`src/rtl/fetch_stage.sv`:
```
// rtl/fetch_stage.sv - instruction fetch: PC register, next-PC select, IF/ID register, debug counters
module fetch_stage #(
   parameter logic [31:0] RESET_PC = 32'h0000_0000,
   parameter int          CNT_W    = 16
) (
   input  logic             Clk,
   input  logic             Reset,
   input  logic             PCWrite,
   input  logic             IF_ID_Write,
   input  logic             IF_ID_flush,
   input  logic             branch,
   input  logic             jump,
   input  logic             jumpReg,
   input  logic [31:0]      BranchTarget,
   input  logic [31:0]      JumpTarget,
   input  logic [31:0]      JumpRegTarget,
   input  logic [31:0]      Instruction_in,
   input  logic             CountClear,
   output logic [31:0]      PC_out,
   output logic [31:0]      IF_ID_Instruction,
   output logic [31:0]      IF_ID_PCPlus4,
   output logic             IF_ID_Valid,
   output logic [CNT_W-1:0] StallCount,
   output logic [CNT_W-1:0] FlushCount
);

   localparam logic [31:0]      ALIGN_MASK = 32'hFFFF_FFFC;
   localparam logic [31:0]      PC_INIT    = RESET_PC & ALIGN_MASK;
   localparam logic [CNT_W-1:0] CNT_MAX    = '1;
   localparam logic [CNT_W-1:0] CNT_ONE    = {{(CNT_W-1){1'b0}}, 1'b1};

   typedef enum logic {
      ST_BOOT = 1'b0,
      ST_RUN  = 1'b1
   } state_t;

   state_t      state_q;
   state_t      state_d;
   logic        run;

   logic [31:0] pc_q;
   logic [31:0] pc_plus4;
   logic [31:0] pc_sel;
   logic [31:0] next_pc;
   logic        stall_cycle;

   // BOOT lasts one cycle after reset release, then RUN until the next reset
   always_ff @(posedge Clk or negedge Reset) begin
      if (!Reset) begin
         state_q <= ST_BOOT;
      end else begin
         state_q <= state_d;
      end
   end

   // next-state and the run qualifier that gates every other state update
   always_comb begin
      state_d = state_q;
      run     = 1'b0;
      case (state_q)
         ST_BOOT: begin
            state_d = ST_RUN;
         end
         ST_RUN: begin
            run = 1'b1;
         end
         default: begin
            state_d = ST_BOOT;
         end
      endcase
   end

   // next-PC select: jumpReg > jump > branch > sequential; low two bits always cleared
   always_comb begin
      pc_plus4 = pc_q + 32'd4;
      if (jumpReg) begin
         pc_sel = JumpRegTarget;
      end else if (jump) begin
         pc_sel = JumpTarget;
      end else if (branch) begin
         pc_sel = BranchTarget;
      end else begin
         pc_sel = pc_plus4;
      end
      next_pc     = pc_sel & ALIGN_MASK;
      stall_cycle = !PCWrite && !IF_ID_Write && !IF_ID_flush;
   end

   // PC register; redirects seen while PCWrite=0 are dropped, the hazard unit re-presents them
   always_ff @(posedge Clk or negedge Reset) begin
      if (!Reset) begin
         pc_q <= PC_INIT;
      end else if (run && PCWrite) begin
         pc_q <= next_pc;
      end
   end

   assign PC_out = pc_q;

   // IF/ID register: flush beats write beats hold
   always_ff @(posedge Clk or negedge Reset) begin
      if (!Reset) begin
         IF_ID_Instruction <= 32'h0;
         IF_ID_PCPlus4     <= 32'h0;
         IF_ID_Valid       <= 1'b0;
      end else if (run) begin
         if (IF_ID_flush) begin
            IF_ID_Instruction <= 32'h0;
            IF_ID_PCPlus4     <= 32'h0;
            IF_ID_Valid       <= 1'b0;
         end else if (IF_ID_Write) begin
            IF_ID_Instruction <= Instruction_in;
            IF_ID_PCPlus4     <= pc_plus4;
            IF_ID_Valid       <= 1'b1;
         end
      end
   end

   // saturating stall/flush counters; clear wins over a same-cycle increment
   always_ff @(posedge Clk or negedge Reset) begin
      if (!Reset) begin
         StallCount <= '0;
         FlushCount <= '0;
      end else if (run) begin
         if (CountClear) begin
            StallCount <= '0;
            FlushCount <= '0;
         end else begin
            if (stall_cycle && (StallCount != CNT_MAX)) begin
               StallCount <= StallCount + CNT_ONE;
            end
            if (IF_ID_flush && (FlushCount != CNT_MAX)) begin
               FlushCount <= FlushCount + CNT_ONE;
            end
         end
      end
   end

endmodule

```
`config.mk`:
```
export PLATFORM = asap7
export DESIGN_NAME = fetch_stage
export DESIGN_NICKNAME = d
export VERILOG_FILES = /design/src/rtl/fetch_stage.sv
export SDC_FILE = /design/constraint.sdc
export NUM_CORES = 1
export LEC_CHECK = 0
export ABC_AREA = 1
export BUFFER_PORTS_ARGS = -buffer_cell BUFx2_ASAP7_75t_R
export CORE_ASPECT_RATIO = 1.5
export CORE_MARGIN = 1.2
export CORE_UTILIZATION = 54
export CORNER = TC
export CTS_CLUSTER_DIAMETER = 15
export CTS_CLUSTER_SIZE = 40
export DETAILED_ROUTE_END_ITERATION = 12
export PLACE_DENSITY_LB_ADDON = 0.2
export SYNTH_ARGS = -nofsm -noshare
export SYNTH_HDL_FRONTEND = slang
export SYNTH_SLANG_ARGS = --single-unit
```
`constraint.sdc`:
```
# times in ps, capacitances in fF
create_clock -name Clk -period 460 [get_ports Clk]
set_input_delay 138 -clock Clk [delete_from_list [all_inputs] [get_ports Clk]]
set_output_delay 138 -clock Clk [all_outputs]
set_load 5 [all_outputs]
```
* Word-level counts from Yosys, hierarchy flattened
Cells that the tools add are included.
** Word-level totals
- Output and inout bits :: 129
- Register bits after elaboration :: 128
- Logic and storage cells :: 40
- Bits of input ports :: 137
** Cells by class
- Muxes and demuxes :: 14
- Reduce and logical (&&, ||, !) cells :: 14
- Eq/ne operators :: 2
- $add $sub $neg :: 3
** Operator list (count)
- $mux W32 :: 7
- $mux W16 :: 4
- $add A16 B1 Y16 const B :: 2
- $add A32 B3 Y32 const B :: 1
- $ne A16 B16 Y1 const B :: 2
- $reduce_and A2 Y1 :: 3
- $reduce_bool A2 Y1 :: 3
- $logic_and A1 B1 Y1 :: 5
- $logic_not A1 Y1 :: 3
- $mux W1 :: 3

* Logic depth before layout (Yosys ltp)
Gate-level depths: netlist of run 1.
- Word-level depth :: 6
- Gate-level depth with buffers :: 10
- Mapped depth without buffers :: 9

* Least setup slack after synthesis of run 1
No wires, ideal clock.
- Kind :: input port to flip-flop
- Start point :: input CountClear
- End point :: register FlushCount[2]
- Path buffers :: 2
- Arrival time :: 353.4 ps
- Data required time :: 441.3 ps
- Path slack :: 87.9 ps
- Stages :: 7
- Setup time :: 18.7 ps
- Cells stage by stage :: BUFx2 -> INVx2 -> NOR2x1 -> BUFx2 -> INVx1 -> OA21x2 -> AND2x2
** On the way
- Longest elaborated chain between the ends :: 2
- Elaborated cells between the ends (all ways) :: 3
- Those cells by class :: 1 x mux; 2 x reduce/logical
** RTL lines
- start: declaration :: line 18 : input logic CountClear,
- $reduce_bool A2 Y1 (no line)
- $reduce_and A2 Y1 (no line)
- end signal: assignment :: line 133 : FlushCount <= FlushCount + CNT_ONE;
- end: declaration :: line 24 : output logic [CNT_W-1:0] FlushCount
Several ways; a longest one is shown, not always the timed one.
A chain may end at the register's enable or synchronous reset.

* Worst setup path after layout of run 1
- Start point :: register FlushCount[0]
- End point :: register FlushCount[2]
** On the way
- Longest elaborated chain between the ends :: 4
- Elaborated cells between the ends (all ways) :: 7
- Those cells by class :: 1 x add/sub; 1 x eq/ne; 2 x mux; 3 x reduce/logical
** RTL lines
- parallel branches: the longest is 4 deep, another holds $add A16 B1 Y16
Parallel ways; which one is timed is not known. The select of a mux whose other input is x is not followed.

==> results of run 1 <==
[power groups by stage]
stage               logic (W)  registers (W)  clock network (W)
finish               0.000298       0.000301           0.000344
global route         0.000311       0.000304           0.000357
CTS                  0.000299       0.000301           0.000347
detailed placement   0.000298       0.000306                  0
global placement     0.000296       0.000305                  0
floorplan            0.000219       0.000300                  0
[per-layer routing]
metal	GRT usage (%)	routed length (um)	vias to the layer above
M1	-	-	3579
M2	23.0	906	4976
M3	25.2	1480	577
M4	3.82	279	193
M5	5.87	222	0
M6	0	0	0
M7	0	0	-
[stage by stage]
stage	cells	util (%)	hold WS [ps]	setup WS, ps	instance area (um^2)
after floorplan	1045	-	54.8	87.9	125
after global placement	1400	67.5	56.6	28.4	146
after detailed placement	1400	67.5	56.8	22.7	146
after CTS	1432	70.0	56.5	89.4	151
after global routing	1432	70.0	57.2	73.7	151
final	1432	70.0	56.0	86.9	151
[kinds of logic after synthesis]
group	count (synthesis)	share of synthesized area, %
AO/OA/AOI/OAI	305	29.0
AND/OR/NAND/NOR	246	19.1
buffers and inverters	218	9.32
flip-flops	126	40.0
XOR/XNOR	19	2.55
other	2	0.0733
[state kept, by name (all words and copies together), names as in the netlist]
register / cells
PC_out: 30
IF_ID_Valid: 1
StallCount: 16
state_q: 1
IF_ID_Instruction: 32
FlushCount: 16
IF_ID_PCPlus4: 30
[worst max-delay path by stage]
stage | startpoint | to | depth (start not counted)
3_5_place_dp | PCWrite | StallCount[1]$_DFFE_PN0P_ | 9
5_1_grt | state_q$_DFF_PN0_ | StallCount[1]$_DFFE_PN0P_ | 8
4_1_cts | FlushCount[0]$_DFFE_PN0P_ | FlushCount[2]$_DFFE_PN0P_ | 9
6_report | FlushCount[0]$_DFFE_PN0P_ | FlushCount[2]$_DFFE_PN0P_ | 9
3_3_place_gp | PCWrite | StallCount[1]$_DFFE_PN0P_ | 9
2_1_floorplan | CountClear | FlushCount[2]$_DFFE_PN0P_ | 7
[synth_stat cells]
library cell,number,area share [%]
INVx1,163,6.0
DFFASRHQNx1,126,40
OAI21x1,94,9.2
NOR2x1,92,6.7
NAND2x1,74,5.4
AOI21x1,60,5.9
AO21x1,51,3.7
AO22x1,45,4.9
BUFx2,44,2.7
OA21x2,38,3.2
AND3x1,23,1.7
AND2x2,21,1.5
XOR2x2,19,2.6
OAI22x1,13,1.6
OR3x1,12,0.88
INVx2,7,0.34
NAND3x1,6,0.81
NOR2x2,4,0.49
AND4x1,3,0.26
BUFx3,3,0.22
AND3x4,2,0.34
AND5x1,2,0.20
OA211x2,2,0.20
OR4x1,2,0.17
AND2x4,1,0.12
AND3x2,1,0.085
AO32x1,1,0.098
AOI22x1,1,0.12
BUFx4f,1,0.098
NAND2x2,1,0.12
NOR3x1,1,0.13
OR2x2,1,0.073
TIEHIx1,1,0.037
TIELOx1,1,0.037
[final cells by class]
class	instances	area share [%]
Clock inverter	7	0.387
Multi-Input combinational cell	570	40.1
Tie cell	131	3.80
Sequential cell	126	31.7
Tap cell	132	2.55
Inverter	170	5.02
Clock buffer	25	3.08
Timing Repair Buffer	271	13.4
[critical path, cell delays in order (launching register included)]
cell and delay, ps:
DFFASRHQNx1 74, NOR2x2 25, NAND2x2 24, NOR2x2 22
AND2x4 31, AOI21x1 39, NOR2x2 53, INVx2 42
AO21x1 24, AND2x2 19
==> summary.md, run 1 <==
| Metric | Value |
|---|---|
| Post-Syn Area | 119 um^2 |
| Die Y | approximately 21 um |
| DRC | 0 |
| Final nets | 1424 |
| Global-route wire length before repair | 4.56 mm |
| Outcome | complete, no violations |
| Worst Tran Pin Value | 172 ps |
| Switch share | 37.7% |
| Total track usage | 11.9% |
| Post-Route Skew | about 5.6 ps |
| F_max | 2680 MHz |
| Worst-path clk slew | 13 ps |
| CTS tree | built |
| Leading cell types in the layout, fill and taps excluded | BUFx2, INVx1, TIEHIx1 |
| Reg2Reg Launch Point | FlushCount[0]$_DFFE_PN0P_ |
| Arr. time, crit path | approximately 440 ps |
| Minimum clock period | 373 ps |
| Final hold vios | 0 |
| Post-cts gate resize count | 0 |
| Slew margin rel. | 46.3% |
| Initial Util | 55.4% |
| Register share of total power | 32.0% |
| Post-Syn Area per Cell | 0.130 um^2 |
| CP Class | register to register |
| Post-synth cell types | 34 |
| RSZ-0062 raised after global routing | false |
| Total setup buffers inserted after CTS | 0 |
| Worst hold path class | register to register |
| Routability cong. | 0.559 |
| CP Launch Type | register |
| Area delta synth->final | 26.3% |
| TritonRoute pass-1 iters | 5 |
| Seq cells post-synth | 126 |
| Combinational Power Share | 31.6% |
| CTS Buf Count | 17 |
| CP required | 527 ps |
| Total power | 0.000942 W |
| CTS Buffer Depth | 2 |
| Vias per cell | 6.51 |
| Pins Over Slew Limit | 0 |
| Total grt overflow | 0 |
| I/O Buffers | 255 |
| Period utilization | 81.1% |
| CTS root buf | BUFx4 |
| Antenna-violating nets left | 0 |
| WHS Endpoint | IF_ID_PCPlus4[23]$_DFFE_PN0P_ |
| Clock latency on the worst-skew pair | 84 ps |
| Seq/Total Area, Yosys | 40.0% |
| Max_cap viols | 0 |
| Multi-input gate area | 60.4 um^2 |
| CTS Hold Bufs | 0 |
| YS warnings | 1 |
| Peak VDD IR | ~2.3 mV |
| Leak Pwr | 104 nW |
| Largest net degree at the start of global routing | 52 |
| Die Wd | 14.5 um |
| Most common cell after layout, fill and taps aside | BUFx2 |
| Syn Inst Count | 916 |
| Sw Pwr | around 0.00036 W |
| # setup viols final | 0 |
| Vias in the first global route | 9095 |
| Power per cell area | 6250 nW/um^2 |
| Detailed Place HPWL | roughly 2.4 mm |
| R2r setup slk | just under 90 ps |
| Wirelength, routed | 2.89 mm |
| Die Area | between 200 and 300 um^2 |
| Standard-cell rows | 66 |
| DRT iter0 DRCs | ~210 |
| N_diodes | 0 |
| Clock power share | a little over a third |
| Hold_sp | IF_ID_PCPlus4[23]$_DFFE_PN0P_ |
| Fraction of layout cells with a size suffix above 1 | 30.9% |
| Vias | 9325 |
| I/O pins | 266 |
| CTS H-tree depth | 4 |
| Crit-path max FO | 14 |
| Fin Setup TNS | 0 ps |
| Num Clock Sinks | between 100 and 150 |
| # fillers | 1231 |
| WL per Instance | 2.02 um |
| Register area | 47.8 um^2 |
| WHS Path Cells | 1 |
| Crit path capture type | register |
| Int Pwr | 0.000587 W |
| Worst Reg2Reg Path Length in Cells | 9 |
| Core ar. | 216 um^2 |
| FF-to-FF End | FlushCount[2]$_DFFE_PN0P_ |
Note: power is estimated with default switching activity, not from simulation.
==> inputs of run 2 (changes only) <==
ABC_AREA = 0   (was 1)
CORE_UTILIZATION = 48   (was 54)
clock period = 310 ps   (was 460 ps; I/O delays follow)
==> summary.md, run 2 <==
| Metric | Value |
|---|---|
| M3 GRT Util | 26.3% |
| Post-synth top area share | 42.2% |
| Setup slack after layout | 2.48 ps |
| DRC | 0 |
| Wirelength, routed | 3.36 mm |
| M4 WL | 372 um |
| Placed cell area | 144 um^2 |
| CTS root buf | BUFx4 |
| Crit-path max FO | 4 |
| Vias | between 10000 and 15000 |
| Most common cell after layout, fill and taps aside | BUFx2 |
| # setup viols final | 0 |
| Routability cong. | 0.580 |
| Final hold vios | 0 |
| CTS H-tree depth | 4 |
| Detailed Place HPWL | 2.58 mm |
| Num Clock Sinks | 126 |
| Die Area | roughly 320 um^2 |
| Busiest grt layer | M3 |
| Post-Syn Area | 113 um^2 |
| Leak Pwr | 119 nW |
| CTS Buf Count | 17 |
| Minimum clock period | 308 ps |
| M2 GRT Util | a little under a quarter |
| Vias per cell | 6.98 |
| Fraction of layout cells with a size suffix above 1 | 43.4% |
| RSZ-0062 raised after global routing | true |
| DRT iter0 DRCs | 231 |
| Seq cells post-synth | approximately 130 |
| Total grt overflow | 0 |
| Max_cap viols | 0 |
| Wire length on M3 | 1.71 mm |
| Largest net degree at the start of global routing | 45 |
| Place WS | -2.77 ps |
| Antenna-violating nets left | 0 |
| Total track usage | 12.4% |
| Dominant synthesized flop cell | DFFASRHQNx1 |
| Arr. time, crit path | 383 ps |
| Initial Util | about half |
| Peak VDD IR | about 4 mV |
| Slew margin rel. | 59.2% |
| Post-synth cell types | 41 |
| # fillers | about 1300 |
| Vias in the first global route | 9270 |
| TritonRoute pass-1 iters | 4 |
| Post-Syn Area per Cell | 0.136 um^2 |
| YS warnings | 1 |
| Post-Route Skew | 6.22 ps |
| CTS Buffer Depth | 2 |
| I/O Buffers | 255 |
| Synth area leader | DFFASRHQNx1 |
| Post-Route Utilization | 66.6% |
| CP Class | register to register |
| Worst Reg2Reg Path Length in Cells | 6 |
| Async set-reset flop share out of synthesis | 100% |
| I/O pins | 266 |
| Period utilization | 99.2% |
| Core ar. | 232 um^2 |
| Hold slack | 23.5 ps |
| CP Launch Type | register |
| Placed cell count | between 1000 and 1500 |
| WL per Instance | between 2 and 2.5 um |
| Worst-path clk slew | approximately 15 ps |
| Worst Tran Pin Value | 131 ps |
| Synth area leaders | DFFASRHQNx1, AO21x1, INVx1 |
| Pins Over Slew Limit | 0 |
| Seq/Total Area, Yosys | 42.2% |
| Syn Inst Count | 833 |
| Most instantiated cells after synthesis | INVx1, DFFASRHQNx1, AO21x1, AND3x1, BUFx2 |
| CP required | 386 ps |
| Max reg flops | 32 |
| CTS tree | built |
| Biggest register | IF_ID_Instruction |
| WL M2 | around 1.0 mm |
| Cell Count, Final, Fillers Out | 1446 |
| Crit path capture type | register |
| Power per cell area | ~9300 nW/um^2 |
| Global-route wire length before repair | 4.94 mm |
| Outcome | complete, no violations |
| Most common cell in the netlist | INVx1 |
| Area delta synth->final | 36.6% |
| Post-route cell area | 155 um^2 |
| Leading cell types in the layout, fill and taps excluded | BUFx2, TIEHIx1, DFFASRHQNx1 |
| Final nets | 1434 |
| Standard-cell rows | slightly below 70 |
| Clock latency on the worst-skew pair | 86 ps |
| Die Y | 21.2 um |
| N_diodes | 0 |
| F_max | 3250 MHz |
| Die Wd | 14.9 um |
| Worst hold path class | input port to async pin |
| M4 usage | 4.78% |
-- run 2: cell count changes after synthesis, moves of 34 or more --
cell,previous run,this run
AOI21x1,60,7
OR3x1,12,46
OAI21x1,94,21
NOR2x1,92,25
NAND2x1,74,24
AND3x1,23,59
-- run 2: repair_timing --
item / CTS / global route
resized for setup: 14 / 29
hold buffers: 0 / 0
gates cloned: 0 / 0
hold endpoints to repair: 0 / 0
pin swaps: 0 / 4
setup endpoints to repair: 22 / 40
setup buffers: 16 / 36
-- run 2: metrics by stage --
step / total power [W] / setup TNS, ps
after CTS: 0.00141 / 0
after detailed placement: 0.000879 / -6.57
final: 0.00143 / 0
after global placement: 0.000877 / -0.423
after global routing: 0.00147 / -2.07
after floorplan: 0.000731 / 0
-- run 2: final cells by class --
type / count / area [um^2] / share of cell area [%]
multi-input combinational: 513 / 55.2 / 35.7
sequential: 126 / 47.8 / 30.9
timing repair buffer: 373 / 30.6 / 19.8
inverter: 135 / 6.12 / 3.96
tie: 131 / 5.73 / 3.70
clock buffer: 27 / 5.03 / 3.25
tap: 138 / 4.02 / 2.60
clock inverter: 3 / 0.219 / 0.141
-- run 2: path summary, 6_finish.rpt --
kind / from / endpoint / slack [ps]
setup reg to reg: PC_out[10]$_DFFE_PN0P_ / PC_out[28]$_DFFE_PN0P_ / 2
hold reg to reg: IF_ID_PCPlus4[6]$_DFFE_PN0P_ / IF_ID_PCPlus4[6]$_DFFE_PN0P_ / 58
hold / removal: Reset / IF_ID_PCPlus4[16]$_DFFE_PN0P_ / 23
setup / recovery: PC_out[10]$_DFFE_PN0P_ / PC_out[28]$_DFFE_PN0P_ / 2
max in group asynchronous: Reset / IF_ID_Instruction[13]$_DFFE_PN0P_ / 181
min in group Clk: JumpRegTarget[25] / PC_out[25]$_DFFE_PN0P_ / 32
-- run 2: where the power goes --
| group | total (W) | switching, W | internal [W] |
|---|---|---|---|
| sequential | 0.000417 | 0.0000226 | 0.000394 |
| combinational | 0.000497 | 0.000280 | 0.000216 |
| clock | 0.000520 | 0.000189 | 0.000331 |
-- run 2: critical path, cell delays in order (launching register included) --
cell,delay [ps]
DFFASRHQNx1,62
OR4x1,54
BUFx6f,26
OR5x1,56
OR5x1,51
AND4x1,18
OA211x2,31
-- run 2: routing by layer --
metal	up-vias	share of wire, %
M6	0	0
M1	3701	-
M3	795	51
M7	-	0
M2	5402	31
M4	198	11
M5	0	6.7
-- run 2: kinds of logic after synthesis --
kind of cell / after synthesis / synth area share [%]
AND/OR/NAND/NOR: 240 / 19.6
AO/OA/AOI/OAI: 258 / 27.0
buffers and inverters: 192 / 9.03
XOR/XNOR: 15 / 2.14
flip-flops: 126 / 42.2
other: 2 / 0.0772
==> inputs of run 3 (changes only) <==
CELL_PAD_IN_SITES_DETAIL_PLACEMENT = 1   (was not set)
CELL_PAD_IN_SITES_GLOBAL_PLACEMENT = 1   (was not set)
CORE_UTILIZATION = 37   (was 48)
==> summary.md, run 3 (synthesis gave the netlist of run 2 again) <==
| Metric | Value |
|---|---|
| Post-Route Skew | 5.29 ps |
| Vias per cell | 6.86 |
| Vias in the first global route | between 9000 and 10000 |
| Arr. time, crit path | about 380 ps |
| Num Clock Sinks | 126 |
| Worst hold path class | input port to async pin |
| Initial Util | a little under two fifths |
| Placed cell area | around 150 um^2 |
| CP Class | register to register |
| DRC | 0 |
| Crit-path max FO | 8 |
| I/O Buffers | 255 |
| Max_cap viols | 0 |
| Post-route cell area | around 160 um^2 |
| Detailed Place HPWL | 2.91 mm |
| Biggest register | IF_ID_Instruction |
| F_max | 3280 MHz |
| # fillers | 2242 |
| Crit-path cells | BUFx3 > OR4x2 > OR3x1 > OR3x1 > BUFx3 > AO31x2 > AO22x1 |
| CP Launch Type | register |
| Peak VDD IR | 3.59 mV |
| Total grt overflow | 0 |
| Final hold vios | 0 |
| # setup viols final | 0 |
| CTS H-tree depth | 4 |
| TritonRoute pass-1 iters | 5 |
| CTS Buf Count | 17 |
| Switch share | 34.6% |
| Critical path's slowest cell | DFFASRHQNx1 |
| Int Pwr | 0.000959 W |
| CTS Buffer Depth | 2 |
| Routability cong. | 0.581 |
| CTS root buf | BUFx4 |
| Slew margin rel. | 65.4% |
| Post-Route Utilization | 52.5% |
| Leak Pwr | between 100 and 150 nW |
| CP required | 387 ps |
| Worst-path clk slew | 15 ps |
| Final nets | 1450 |
| Setup slack after layout | 5.34 ps |
| Power per cell area | between 9000 and 10000 nW/um^2 |
| Place WS | 5.03 ps |
| N_diodes | 0 |
| Die Y | between 20 and 25 um |
| Wirelength, routed | 3.75 mm |
| Clock latency on the worst-skew pair | 86 ps |
| I/O pins | 266 |
| Leading cell types in the layout, fill and taps excluded | BUFx2, BUFx3, TIEHIx1 |
| Crit path capture type | register |
| Fraction of layout cells with a size suffix above 1 | 44.8% |
| Period utilization | 98.3% |
| Combinational Power Share | a little over a third |
| Sw Pwr | 0.000508 W |
| Max reg flops | 32 |
| CP max stage delay | 63 ps |
| Global-route wire length before repair | 5.52 mm |
| Largest net degree at the start of global routing | 39 |
| Pins Over Slew Limit | 0 |
| Total track usage | 11.2% |
| WL per Instance | between 2 and 3 um |
| Hold slack | 16.5 ps |
| Antenna-violating nets left | 0 |
| CTS tree | built |
| Clock power share | 36.3% |
| Register share of total power | about 28% |
| Standard-cell rows | 78 |
| Die Wd | 16.7 um |
| Most common cell after layout, fill and taps aside | BUFx2 |
| DRT iter0 DRCs | 173 |
| Die Area | 398 um^2 |
| Area delta synth->final | 38.7% |
| Core ar. | 299 um^2 |
| Worst Tran Pin Value | 111 ps |
| Vias | just over 10000 |
| Outcome | complete, no violations |
| Minimum clock period | between 300 and 400 ps |
[run 3: worst max-delay path, delay by kind of cell (launching register included)]
kind	cells	cell delay [ps]
DFF	1	63
AOI/OAI and AO/OA	2	43
buffers and inverters	2	51
and+or+nand+nor	3	137
[run 3: routing by layer]
metal	wire length (um)	global-route usage (%)	up-vias
M3	1890	23.8	616
M5	223	4.73	2
M7	0	0	-
M6	0	0	0
M1	-	-	3734
M2	1280	22.2	5643
M4	354	4.01	157
[run 3: path summary, 6_finish.rpt]
kind | start | to | slack (ps) | cells past startpoint
setup / recovery | PC_out[21]$_DFFE_PN0P_ | PC_out[24]$_DFFE_PN0P_ | 5 | 7
hold / removal | Reset | IF_ID_PCPlus4[29]$_DFFE_PN0P_ | 17 | 1
setup reg to reg | PC_out[21]$_DFFE_PN0P_ | PC_out[24]$_DFFE_PN0P_ | 5 | 7
hold reg to reg | IF_ID_PCPlus4[7]$_DFFE_PN0P_ | IF_ID_PCPlus4[7]$_DFFE_PN0P_ | 59 | 1
max in group asynchronous | Reset | state_q$_DFF_PN0_ | 193 | 2
min in group Clk | JumpRegTarget[25] | PC_out[25]$_DFFE_PN0P_ | 33 | 3
[run 3: area by class of cell]
class	count	area (um^2)	area share [%]
sequential	126	47.8	30.4
tap	156	4.55	2.89
inverter	135	6.34	4.04
timing repair buffer	389	32.2	20.5
clock inverter	3	0.219	0.139
multi-input combinational	513	55.3	35.2
clock buffer	27	5.10	3.25
tie	131	5.73	3.65
[run 3: power groups by stage]
stage | Combinational [W] | Sequential (W) | Clock (W)
CTS | 0.000499 | 0.000416 | 0.000538
global placement | 0.000463 | 0.000426 | 0
floorplan | 0.000299 | 0.000432 | 0
finish | 0.000517 | 0.000417 | 0.000532
global route | 0.000539 | 0.000419 | 0.000554
detailed placement | 0.000465 | 0.000427 | 0
[run 3: through the flow]
step	TNS, ps	power (W)	instances
3_3_place_gp	0	0.000890	1398
3_5_place_dp	0	0.000892	1398
5_1_grt	-3.77	0.00151	1480
4_1_cts	-0.115	0.00145	1457
2_1_floorplan	0	0.000731	962
6_report	0	0.00147	1480
[run 3: timing repair]
item,in CTS,in global routing
resized for setup,34,50
pin swaps,0,2
endpoints found under the hold margin,0,0
setup endpoints to repair,35,40
hold buffers,0,0
setup buffers,29,25
